**src/rtl/nes_joypad_pkg.sv**
```systemverilog
// Shared constants for the NES joypad ports: button bit positions,
// four-score signature bytes, default shift length and turbo slot order.
package nes_joypad_pkg;

    localparam int BTN_A      = 0;
    localparam int BTN_B      = 1;
    localparam int BTN_SELECT = 2;
    localparam int BTN_START  = 3;
    localparam int BTN_UP     = 4;
    localparam int BTN_DOWN   = 5;
    localparam int BTN_LEFT   = 6;
    localparam int BTN_RIGHT  = 7;

    localparam int PAD_W           = 8;
    localparam int DEFAULT_SHIFT_W = 24;
    localparam int FS_FRAME_W      = 24;

    localparam logic [7:0] FS_SIG_PORT0 = 8'h08;
    localparam logic [7:0] FS_SIG_PORT1 = 8'h04;
    localparam logic [7:0] FS_SIG_NONE  = 8'h00;

    // Turbo enable bits are packed four per port in this order.
    typedef enum logic [1:0] {
        TB_PRI_A = 2'd0,
        TB_PRI_B = 2'd1,
        TB_SEC_A = 2'd2,
        TB_SEC_B = 2'd3
    } turbo_slot_e;

    function automatic logic [7:0] fs_signature(input int port);
        case (port)
            0:       return FS_SIG_PORT0;
            1:       return FS_SIG_PORT1;
            default: return FS_SIG_NONE;
        endcase
    endfunction

endpackage

```
**src/rtl/nes_joypad_shift.sv**
```systemverilog
// One controller port: joy_clk falling-edge detector and the serial shift
// register whose LSB drives the CPU data line.
module nes_joypad_shift
    import nes_joypad_pkg::*;
#(
    parameter int   SHIFT_W  = DEFAULT_SHIFT_W,
    parameter logic FILL_BIT = 1'b1
) (
    input  logic               clk,
    input  logic               reset_n,
    input  logic               ce_i,
    input  logic               load_i,
    input  logic [SHIFT_W-1:0] load_val_i,
    input  logic               joy_clk_i,
    output logic               dout_o
);

    logic [SHIFT_W-1:0] shift_q, shift_d;
    logic               jclk_q, jclk_d;
    logic               fall;

    assign fall = jclk_q && !joy_clk_i;

    // A load while strobe is high swallows any coincident read edge.
    always_comb begin
        shift_d = shift_q;
        jclk_d  = jclk_q;
        if (ce_i) begin
            jclk_d = joy_clk_i;
            if (load_i) begin
                shift_d = load_val_i;
            end else if (fall) begin
                shift_d = {FILL_BIT, shift_q[SHIFT_W-1:1]};
            end
        end
    end

    always_ff @(posedge clk) begin
        if (!reset_n) begin
            shift_q <= '0;
            jclk_q  <= 1'b0;
        end else begin
            shift_q <= shift_d;
            jclk_q  <= jclk_d;
        end
    end

    assign dout_o = shift_q[0];

endmodule

```
**src/rtl/nes_joypad_ports.sv**
```systemverilog
// NES $4016/$4017 controller ports with optional four-score framing.
// Optional turbo support is compiled in with `define JOYPAD_TURBO_EN.
module nes_joypad_ports
    import nes_joypad_pkg::*;
#(
    parameter int   NUM_PORTS = 2,
    parameter int   SHIFT_W   = DEFAULT_SHIFT_W,
    parameter logic FILL_BIT  = 1'b1
`ifdef JOYPAD_TURBO_EN
    ,
    parameter int   TURBO_DIV = 4
`endif
) (
    input  logic                   clk,
    input  logic                   reset_n,
    input  logic                   ce,
    input  logic                   block_in,
    input  logic                   strobe,
    input  logic [NUM_PORTS-1:0]   joy_clk,
    input  logic [NUM_PORTS*8-1:0] pad_pri,
    input  logic [NUM_PORTS*8-1:0] pad_sec,
    input  logic                   fourscore,
`ifdef JOYPAD_TURBO_EN
    input  logic [NUM_PORTS*4-1:0] turbo,
`endif
    output logic [NUM_PORTS-1:0]   dout
);

    if (NUM_PORTS < 1 || NUM_PORTS > 4) begin : g_bad_ports
        $error("NUM_PORTS must be in 1..4");
    end
    if (SHIFT_W < PAD_W) begin : g_bad_shift
        $error("SHIFT_W must be at least 8");
    end

`ifdef JOYPAD_TURBO_EN
    localparam int CNT_W = (TURBO_DIV > 1) ? $clog2(TURBO_DIV) : 1;

    logic             strobe_q, strobe_d;
    logic [CNT_W-1:0] tcnt_q, tcnt_d;
    logic             phase_q, phase_d;

    // Phase flips once every TURBO_DIV strobe rising edges.
    always_comb begin
        strobe_d = strobe_q;
        tcnt_d   = tcnt_q;
        phase_d  = phase_q;
        if (ce) begin
            strobe_d = strobe;
            if (strobe && !strobe_q) begin
                if (tcnt_q == CNT_W'(TURBO_DIV - 1)) begin
                    tcnt_d  = '0;
                    phase_d = ~phase_q;
                end else begin
                    tcnt_d = tcnt_q + 1'b1;
                end
            end
        end
    end

    always_ff @(posedge clk) begin
        if (!reset_n) begin
            strobe_q <= 1'b0;
            tcnt_q   <= '0;
            phase_q  <= 1'b0;
        end else begin
            strobe_q <= strobe_d;
            tcnt_q   <= tcnt_d;
            phase_q  <= phase_d;
        end
    end
`endif

    for (genvar p = 0; p < NUM_PORTS; p++) begin : g_port
        logic [7:0]         pri_mask, sec_mask;
        logic [7:0]         pri_bits, sec_bits;
        logic [SHIFT_W-1:0] load_val;

`ifdef JOYPAD_TURBO_EN
        always_comb begin
            pri_mask = '1;
            sec_mask = '1;
            pri_mask[BTN_A] = ~turbo[p*4 + int'(TB_PRI_A)] | phase_q;
            pri_mask[BTN_B] = ~turbo[p*4 + int'(TB_PRI_B)] | phase_q;
            sec_mask[BTN_A] = ~turbo[p*4 + int'(TB_SEC_A)] | phase_q;
            sec_mask[BTN_B] = ~turbo[p*4 + int'(TB_SEC_B)] | phase_q;
        end
`else
        assign pri_mask = '1;
        assign sec_mask = '1;
`endif

        // Blocking zeroes only the button bits; signature and fill survive.
        assign pri_bits = block_in ? 8'h00 : (pad_pri[p*8 +: 8] & pri_mask);
        assign sec_bits = block_in ? 8'h00 : (pad_sec[p*8 +: 8] & sec_mask);

        if (SHIFT_W >= FS_FRAME_W) begin : g_fs
            always_comb begin
                load_val      = {SHIFT_W{FILL_BIT}};
                load_val[7:0] = pri_bits;
                if (fourscore) begin
                    load_val[15:8]  = sec_bits;
                    load_val[23:16] = fs_signature(p);
                end
            end
        end else begin : g_std
            // Too short for a four-score frame: always the standard format.
            always_comb begin
                load_val      = {SHIFT_W{FILL_BIT}};
                load_val[7:0] = pri_bits;
            end
        end

        nes_joypad_shift #(
            .SHIFT_W  (SHIFT_W),
            .FILL_BIT (FILL_BIT)
        ) u_shift (
            .clk        (clk),
            .reset_n    (reset_n),
            .ce_i       (ce),
            .load_i     (strobe),
            .load_val_i (load_val),
            .joy_clk_i  (joy_clk[p]),
            .dout_o     (dout[p])
        );
    end

endmodule

```
**config.mk**
```make
export PLATFORM = asap7
export DESIGN_NAME = nes_joypad_ports
export DESIGN_NICKNAME = d
export VERILOG_FILES = /design/src/rtl/nes_joypad_pkg.sv /design/src/rtl/nes_joypad_shift.sv /design/src/rtl/nes_joypad_ports.sv
export SDC_FILE = /design/constraint.sdc
export NUM_CORES = 1
export LEC_CHECK = 0
export BUFFER_PORTS_ARGS = -buffer_cell BUFx2_ASAP7_75t_R
export CORE_MARGIN = 3
export CORE_UTILIZATION = 38
export CORNER = WC
export CTS_CLUSTER_SIZE = 20
export DETAILED_ROUTE_END_ITERATION = 16
export PLACE_DENSITY = 0.56
export SYNTH_ARGS = -nofsm -noshare
export SYNTH_HDL_FRONTEND = slang
export SYNTH_SLANG_ARGS = --single-unit
```
**constraint.sdc**
```tcl
# times in ps, capacitances in fF
create_clock -name clk -period 700 [get_ports clk]
set_input_delay 0 -clock clk [delete_from_list [all_inputs] [get_ports clk]]
set_output_delay 0 -clock clk [all_outputs]
set_load 1 [all_outputs]
```
==> impl_metrics.json, run 1 <==
{
  "period_share_pct": 54.93,
  "swShare_pct": 25.80,
  "reg2reg_from": "g_port[1].u_shift.jclk_q$_SDFFE_PN0P_",
  "p_sw_mw": 0.03257,
  "drive_gt1_share_pct": 40.00,
  "die-area_um2": 251.8,
  "htree_levels": 2,
  "tightest_slew_ps": 261.9,
  "status": "finished, final reports clean",
  "num_rows": 35,
  "die_w_um": 15.87,
  "hold_class": "primary input to flip-flop",
  "cts_setup_buffers": 0,
  "setup_violations": 0,
  "critPathArrivalTime_ps": 454,
  "synth_common_cells": "DFFHQNx1, INVx1, OA211x2",
  "cp_max_fo": 25,
  "hpwlAfterDp_um": 488.1,
  "drt_iter0_drc": 65,
  "worst_path_max_delay_cell": "OAI21x1",
  "rsz0062_at_grt": "false",
  "netlist_top_cells_area": "DFFHQNx1, OA211x2, AO21x1",
  "grt_overflow": 0,
  "ant_nets": 0,
  "critPathLaunchType": "flip-flop",
  "gp_congestion": 0.5064,
  "ys_types": 18,
  "fillers": 474,
  "required_ps": 770,
  "p_total_mw": 0.1262,
  "nNetsFinal": 365,
  "synth.net_count": 343,
  "die_y_um": 15.87,
  "fin_worst_skew_ps": 7.237,
  "fin_area_um2": 40.07,
  "cp-end-kind": "flip-flop",
  "num_vias": 2633,
  "worstSkewPairLatency_ps": 84,
  "hp-start": "pad_sec[3]",
  "synth_warnings": 1,
  "wl_um": 748,
  "drc_errors": 0,
  "startpoint": "g_port[1].u_shift.jclk_q$_SDFFE_PN0P_",
  "synth-seq-cells": 50,
  "combPwrFrac_pct": 20.0,
  "worstSetupPathType": "flip-flop to flip-flop",
  "dr.pass1.iters": 4,
  "pwr-share-seq_pct": 58.1,
  "slew_headroom_pct": 18.16,
  "critPathMaxStageDelay_ps": 120,
  "synth_top_area_cell": "DFFHQNx1",
  "cts_buffers": 5,
  "post_drt_via_cell_ratio": 6.666,
  "core_area_um2": 92.87,
  "p_int_mw": 0.09321,
  "period_needed_ps": 384.5,
  "yosysSeqAreaShare_pct": 39.40,
  "track_usage_pct": 3.517,
  "clk_pin_slew_ps": 65,
  "grt_max_degree": 46,
  "ios": 42,
  "drv.max_cap_violation_count": 0,
  "avgSynthCellArea_um2": 0.1221,
  "ys.flop_type": "DFFHQNx1",
  "postSynthCellCount": 303,
  "root_buffer": "BUFx2",
  "areaGrowthSynthToFinish_pct": 8.274,
  "p_leak_nw": 443.7,
  "drv_slew": 0,
  "wl_per_cell_um": 1.894,
  "peakVddDrop_mv": 0.9517,
  "clock-sinks": 50,
  "port_buffers": 41,
  "hold_slack_ps": 13.35,
  "reg2reg_slack_ps": 315,
  "crit_chain": "NOR2x1 > OAI21x1 > AO221x1 > OA211x2",
  "post-synth-top-area-fraction_pct": 39.40,
  "final.setup.tns_ps": 0,
  "synth_area_um2": 37.00,
  "async_flop_share_pct": 0,
  "cts_resized": 0,
  "diodes": 0,
  "grt_pass1_wl_um": 1153,
  "clock_tree.buffer_depth": 2,
  "finalHoldViolCount": 0,
  "initial_core_util_pct": 39.84,
  "power.clock.fraction_pct": 21.8,
  "fmax_mhz": 2601,
  "cts_tree": "done",
  "first_global_vias": 2362,
  "dpl_cell_area_um2": 37.95,
  "power.density_nw_per_um2": 3151
}
## timing repair
| action | 4_1_cts | 5_1_grt |
|---|---|---|
| setup endpoints to repair | 0 | 0 |
| endpoints found under the hold margin | 20 | 0 |
| hold buffers | 22 | 0 |
## path summary, 6_finish.rpt
| check | cells after the start | endpoint |
|---|---|---|
| setup / recovery | 4 | g_port[1].u_shift.shift_q[4]$_SDFFE_PN0P_ |
| hold / removal | 4 | g_port[0].u_shift.shift_q[11]$_SDFFE_PN0P_ |
| setup reg to reg | 4 | g_port[1].u_shift.shift_q[4]$_SDFFE_PN0P_ |
| hold reg to reg | 3 | g_port[0].u_shift.shift_q[20]$_SDFFE_PN0P_ |
## flip-flops by register name (all words and copies together) (netlist names)
register / cells
g_port.u_shift.jclk_q: 2
g_port.u_shift.shift_q: 48
## cell families (layout without fill, tap and decap cells)
family          Yosys count  count (layout)  share of synthesized area [%]
compound gates          114             114                          33.81
buf+inv                 101             123                          17.49
flops                    50              50                          39.40
simple gates             38              38                          9.299
## worst max-delay path: cells and delay by family (launching register included)
family | cells | cell delay (ps)
flops | 1 | 105
simple gates | 1 | 31
compound gates | 3 | 233
## layer usage
| metal | share of wire [%] | wire, um | global-route usage, % |
|---|---|---|---|
| M2 | 42 | 317 | 8.508 |
| M3 | 39 | 293 | 5.393 |
| M4 | 11 | 81 | 1.712 |
| M5 | 7.4 | 55 | 1.835 |
| M6 | 0 | 0 | 0 |
| M7 | 0 | 0 | 0 |
## through the flow
step,cells,worst slack (ps),util (%)
6_report,395,315.5,43.14
5_1_grt,395,296.4,43.14
4_1_cts,395,313.0,43.14
3_5_place_dp,366,300.9,40.86
3_3_place_gp,366,302.2,40.86
2_1_floorplan,303,380.9,-
## power groups by stage
stage / Combinational (mW) / Clock, mW / Sequential (mW)
6_report: 0.0253 / 0.0276 / 0.0734
5_1_grt: 0.0269 / 0.0301 / 0.0737
4_1_cts: 0.0255 / 0.0283 / 0.0734
3_5_place_dp: 0.0237 / 0 / 0.0761
3_3_place_gp: 0.0237 / 0 / 0.0761
2_1_floorplan: 0.0230 / 0 / 0.0760
## layout make-up
cell class                 instances  area (um^2)  share of cell area [%]
multi-input combinational        152        15.95                   39.81
timing repair buffer              65        4.739                   11.83
sequential                        50        14.58                   36.39
inverter                          51        2.245                   5.604
clock buffer                       7       0.5103                   1.274
tap                               70        2.041                   5.095
## cell usage in the layout (no fill, tap or decap)
master,n
NAND2x1,5
INVx2,1
AO221x1,16
OA21x2,2
INVx1,50
OR5x1,2
DFFHQNx1,50
BUFx2,72
AO21x1,40
NOR2x1,2
OA211x2,50
AND2x4,1
OAI21x1,2
AO21x2,4
AND3x1,28
(Power assumes the default switching activity.)
==> run 2, diff against run 1 <==
Clock period 700 ps to 399 ps, I/O delays scaled along.
==> impl_metrics.json, run 2 (same netlist as run 1, synthesis figures left out) <==
{
  "drt_iter0_drc": 106,
  "critPathArrivalTime_ps": 402,
  "wl_per_cell_um": 1.878,
  "first_global_vias": 2423,
  "seq_area_um2": 14.58,
  "ant_nets": 0,
  "num_rows": 35,
  "multi_input_area_um2": 15.95,
  "setup_violations": 0,
  "p_int_mw": 0.1721,
  "worst_path_max_delay_cell": "DFFHQNx1",
  "cp_max_fo": 17,
  "cts_buffers": 5,
  "crit_chain": "NOR2x1 > OAI21x1 > BUFx6f > AND3x1 > AO21x1",
  "wl_um": 753,
  "largest_register_ffs": 48,
  "cts_setup_buffers": 0,
  "areaGrowthSynthToFinish_pct": 10.32,
  "pwr-share-seq_pct": 55.2,
  "root_buffer": "BUFx2",
  "layout_common_cells": "BUFx2, INVx1, OA211x2, DFFHQNx1, AO21x1",
  "drv.max_cap_violation_count": 0,
  "cp_num_buf_inv": 1,
  "tightest_slew_ps": 205.7,
  "fillers": 498,
  "fin_worst_skew_ps": 12.64,
  "post_drt_via_cell_ratio": 6.718,
  "period_share_pct": 83.88,
  "combPwrFrac_pct": 19.4,
  "num_vias": 2694,
  "core_area_um2": 92.87,
  "cts_tree": "done",
  "peakVddDrop_mv": 1.705,
  "worstSetupPathType": "flip-flop to flip-flop",
  "dr.pass1.iters": 4,
  "status": "finished, final reports clean",
  "finalHoldViolCount": 0,
  "port_buffers": 41,
  "ios": 42,
  "critPathMaxStageDelay_ps": 107,
  "critPathLaunchType": "flip-flop",
  "diodes": 0,
  "crit_family": "flip-flops",
  "hpwlAfterDp_um": 500.9,
  "p_leak_nw": 458.1,
  "swShare_pct": 25.98,
  "gp_congestion": 0.5023,
  "power.density_nw_per_um2": 5712,
  "nNetsFinal": 370,
  "worstSkewPairLatency_ps": 89,
  "clock_tree.buffer_depth": 2,
  "cp-end-kind": "flip-flop",
  "largestRegisters": "g_port.u_shift.shift_q x48, g_port.u_shift.jclk_q x2",
  "hold_slack_ps": 8.792,
  "drive_gt1_share_pct": 41.09,
  "die_y_um": 15.87,
  "hold_class": "primary input to flip-flop",
  "period_needed_ps": 334.7,
  "initial_core_util_pct": 39.84,
  "fmax_mhz": 2988,
  "clk_pin_slew_ps": 75,
  "p_sw_mw": 0.06058,
  "grt_pass1_wl_um": 1184,
  "final.setup.tns_ps": 0,
  "die_w_um": 15.87,
  "clock-sinks": 50,
  "required_ps": 467,
  "grt_max_degree": 47,
  "layout_commonest_cell": "BUFx2",
  "largest-register": "g_port.u_shift.shift_q",
  "die-area_um2": 251.8,
  "grt_overflow": 0,
  "fin_util_pct": 43.96,
  "power.clock.fraction_pct": 25.5,
  "drc_errors": 0,
  "slew_headroom_pct": 35.72,
  "rsz0062_at_grt": "false",
  "drv_slew": 0,
  "htree_levels": 2,
  "track_usage_pct": 3.579
}
-- run 2: cell types whose count changed in the layout (fill, tap and decap cells not counted) --
cell / change
BUFx2: -1
BUFx3: +3
INVx5: +1
BUFx6f: +1
BUFx10: +1
BUFx5: +1
-- run 2: cell type report --
type | count | share of cell area [%]
Multi-Input combinational cell | 152 | 39.07
Sequential cell | 50 | 35.71
Timing Repair Buffer | 70 | 12.89
Inverter | 51 | 5.500
Tap cell | 70 | 5.000
Clock buffer | 7 | 1.571
Clock inverter | 1 | 0.2500
-- run 2: repair_timing --
| item | CTS | global route |
|---|---|---|
| hold buffers | 22 | 0 |
| hold endpoints to repair | 20 | 0 |
| gates resized for setup | 0 | 0 |
-- run 2: path summary, 6_finish.rpt --
path | start | to | slack (ps) | cells after the start
min reg2reg | g_port[0].u_shift.shift_q[14]$_SDFFE_PN0P_ | g_port[0].u_shift.shift_q[14]$_SDFFE_PN0P_ | 112 | 3
max | g_port[1].u_shift.jclk_q$_SDFFE_PN0P_ | g_port[1].u_shift.shift_q[9]$_SDFFE_PN0P_ | 64 | 5
min | pad_pri[0] | g_port[0].u_shift.shift_q[0]$_SDFFE_PN0P_ | 9 | 4
max reg2reg | g_port[1].u_shift.jclk_q$_SDFFE_PN0P_ | g_port[1].u_shift.shift_q[9]$_SDFFE_PN0P_ | 64 | 5
-- run 2: per-stage QoR --
| stage | setup slack, ps | instances | power [mW] | area, um^2 |
|---|---|---|---|---|
| 4_1_cts | 63.30 | 401 | 0.2346 | 40.82 |
| 3_3_place_gp | 81.18 | 371 | 0.1757 | 38.48 |
| 2_1_floorplan | 79.90 | 303 | 0.1733 | 37.00 |
| 6_report | 64.32 | 401 | 0.2332 | 40.82 |
| 3_5_place_dp | 79.31 | 371 | 0.1758 | 38.48 |
| 5_1_grt | 52.11 | 401 | 0.2402 | 40.82 |
-- run 2: worst register-to-register path, delay by kind of cell (launching register included) --
family,cells,stage delay [ps]
AND/OR/NAND/NOR,2,75
flip-flops,1,107
buffers and inverters,1,55
AO/OA/AOI/OAI,2,78
-- run 2: power groups by stage --
stage | Sequential [mW] | Clock [mW] | Combinational (mW)
6_report | 0.129 | 0.0593 | 0.0452
5_1_grt | 0.129 | 0.0629 | 0.0482
4_1_cts | 0.129 | 0.0604 | 0.0455
3_5_place_dp | 0.133 | 0 | 0.0423
3_3_place_gp | 0.133 | 0 | 0.0423
2_1_floorplan | 0.133 | 0 | 0.0401
-- run 2: metal layers --
layer  global-route usage, %  vias up  wire length (um)
M6                         0        0                 0
M3                     5.774      134               306
M2                     8.603     1443               319
M7                         0        -                 0
M4                     1.618       26                77
M5                     1.675        0                50
M1                         -     1091                 -
==> run 3, diff against run 2 <==
Clock period 399 ps to 308 ps, I/O delays scaled along.
==> impl_metrics.json, run 3 (same netlist as run 1, synthesis figures left out) <==
{
  "pwr-share-seq_pct": 56.9,
  "dp.cells": 377,
  "combPwrFrac_pct": 20.7,
  "rr_worst_depth": 5,
  "critPathMaxStageDelay_ps": 97,
  "wl_um": 764,
  "clock_tree.buffer_depth": 2,
  "layout_commonest_cell": "BUFx2",
  "cp_max_fo": 14,
  "hpwlAfterDp_um": 516.4,
  "fin_util_pct": 44.62,
  "grt_max_degree": 47,
  "drv.max_cap_violation_count": 0,
  "grt_overflow": 0,
  "initial_core_util_pct": 39.84,
  "swShare_pct": 26.27,
  "diodes": 0,
  "rsz0062_at_grt": "false",
  "worst_path_max_delay_cell": "DFFHQNx1",
  "slew_headroom_pct": 60.60,
  "crit_chain": "NOR2x1 > OAI21x1 > BUFx3 > AND3x1 > AO21x1",
  "first_global_vias": 2484,
  "fillers": 507,
  "ant_nets": 0,
  "gp_congestion": 0.5146,
  "grt_pass1_wl_um": 1205,
  "root_buffer": "BUFx2",
  "nNetsFinal": 377,
  "holdPathEnd": "g_port[1].u_shift.shift_q[11]$_SDFFE_PN0P_",
  "cts_buffers": 5,
  "clock-sinks": 50,
  "setup_violations": 0,
  "status": "finished, final reports clean",
  "clk_pin_slew_ps": 70,
  "hold_path_depth": 4,
  "wl_per_cell_um": 1.877,
  "ios": 42,
  "critPathArrivalTime_ps": 354,
  "required_ps": 371,
  "timing.rr.end": "g_port[0].u_shift.shift_q[13]$_SDFFE_PN0P_",
  "port_buffers": 41,
  "largest_register_ffs": 48,
  "p_leak_nw": 469.4,
  "reg2reg_from": "g_port[0].u_shift.jclk_q$_SDFFE_PN0P_",
  "post_drt_via_cell_ratio": 6.622,
  "num_vias": 2695,
  "die-area_um2": 251.8,
  "die_w_um": 15.87,
  "core_area_um2": 92.87,
  "fin_worst_skew_ps": 9.046,
  "period_share_pct": 94.47,
  "worstSkewPairLatency_ps": 84,
  "critPathLaunchType": "flip-flop",
  "fin_cells": 407,
  "cts_setup_buffers": 0,
  "peakVddDrop_mv": 2.160,
  "p_sw_mw": 0.07691,
  "multi_input_area_um2": 15.95,
  "tightest_slew_ps": 126.1,
  "num_rows": 35,
  "cts_tree": "done",
  "drc_errors": 0,
  "reg2reg_slack_ps": 17,
  "areaGrowthSynthToFinish_pct": 11.98,
  "track_usage_pct": 3.652,
  "worstSetupPathType": "flip-flop to flip-flop",
  "htree_levels": 2,
  "hold_class": "primary input to flip-flop",
  "p_int_mw": 0.2154,
  "layout_common_cells": "BUFx2, INVx1, OA211x2, DFFHQNx1, AO21x1",
  "period_needed_ps": 291.0,
  "hp-start": "reset_n",
  "largestRegisters": "g_port.u_shift.shift_q x48, g_port.u_shift.jclk_q x2",
  "drt_iter0_drc": 130,
  "power.density_nw_per_um2": 7066,
  "finalHoldViolCount": 0,
  "drv_slew": 0,
  "power.clock.fraction_pct": 22.4,
  "dr.pass1.iters": 4,
  "largest-register": "g_port.u_shift.shift_q",
  "seq_area_um2": 14.58,
  "cp-end-kind": "flip-flop",
  "fmax_mhz": 3437,
  "die_y_um": 15.87,
  "drive_gt1_share_pct": 42.14
}
## run 3: stage by stage
stage               power [mW]  TNS (ps)  cell area, um^2  setup WS (ps)  hold slack (ps)
global placement        0.2293         0            39.18          21.50            62.77
finish                  0.2928         0            41.44          17.03            10.44
detailed placement      0.2296         0            39.18          17.96            62.65
global route            0.3038         0            41.44          1.971            3.292
CTS                     0.2954         0            41.41        0.06159            6.733
floorplan               0.2246    -138.7            37.06         -11.10            57.28
## run 3: final cells by class
cell class	instances	share of cell area [%]
Tap cell	70	4.926
Clock inverter	1	0.1759
Timing Repair Buffer	77	14.64
Multi-Input combinational cell	152	38.49
Inverter	51	5.419
Sequential cell	50	35.19
Clock buffer	6	1.161
## run 3: power groups by stage
stage	registers (mW)	clock network [mW]	logic [mW]
6_report	0.166	0.0656	0.0607
4_1_cts	0.167	0.0677	0.0612
5_1_grt	0.167	0.0720	0.0647
3_5_place_dp	0.173	0	0.0570
3_3_place_gp	0.173	0	0.0567
2_1_floorplan	0.173	0	0.0521
## run 3: critical path: cells and delay by family, from the launching register on
family	cells	cell delay, ps
AOI/OAI and AO/OA	2	48
DFF	1	97
buffers and inverters	1	51
and+or+nand+nor	2	70
## run 3: worst max-delay path by stage
stage | from | endpoint | slack, ps | cells past startpoint
2_1_floorplan | g_port[1].u_shift.jclk_q$_SDFFE_PN0P_ | g_port[1].u_shift.shift_q[6]$_SDFFE_PN0P_ | -11 | 6
4_1_cts | g_port[0].u_shift.jclk_q$_SDFFE_PN0P_ | g_port[0].u_shift.shift_q[13]$_SDFFE_PN0P_ | 0.06 | 5
3_3_place_gp | g_port[0].u_shift.jclk_q$_SDFFE_PN0P_ | g_port[0].u_shift.shift_q[13]$_SDFFE_PN0P_ | 22 | 5
5_1_grt | g_port[0].u_shift.jclk_q$_SDFFE_PN0P_ | g_port[0].u_shift.shift_q[16]$_SDFFE_PN0P_ | 2 | 5
6_report | g_port[0].u_shift.jclk_q$_SDFFE_PN0P_ | g_port[0].u_shift.shift_q[13]$_SDFFE_PN0P_ | 17 | 5
3_5_place_dp | g_port[0].u_shift.jclk_q$_SDFFE_PN0P_ | g_port[0].u_shift.shift_q[18]$_SDFFE_PN0P_ | 18 | 5
## run 3: layer usage
| layer | wire [um] | share of wire [%] | vias up | global-route usage [%] |
|---|---|---|---|---|
| M2 | 324 | 42 | 1386 | 9.188 |
| M7 | 0 | 0 | - | 0 |
| M1 | - | - | 1104 | - |
| M5 | 57 | 7.5 | 0 | 1.947 |
| M6 | 0 | 0 | 0 | 0 |
| M3 | 298 | 39 | 176 | 5.440 |
| M4 | 84 | 11 | 29 | 1.539 |
## run 3: what timing repair did
item,4_1_cts,5_1_grt
setup endpoints to repair,0,18
resized for setup,0,2
endpoints found under the hold margin,27,0
hold buffers,23,0
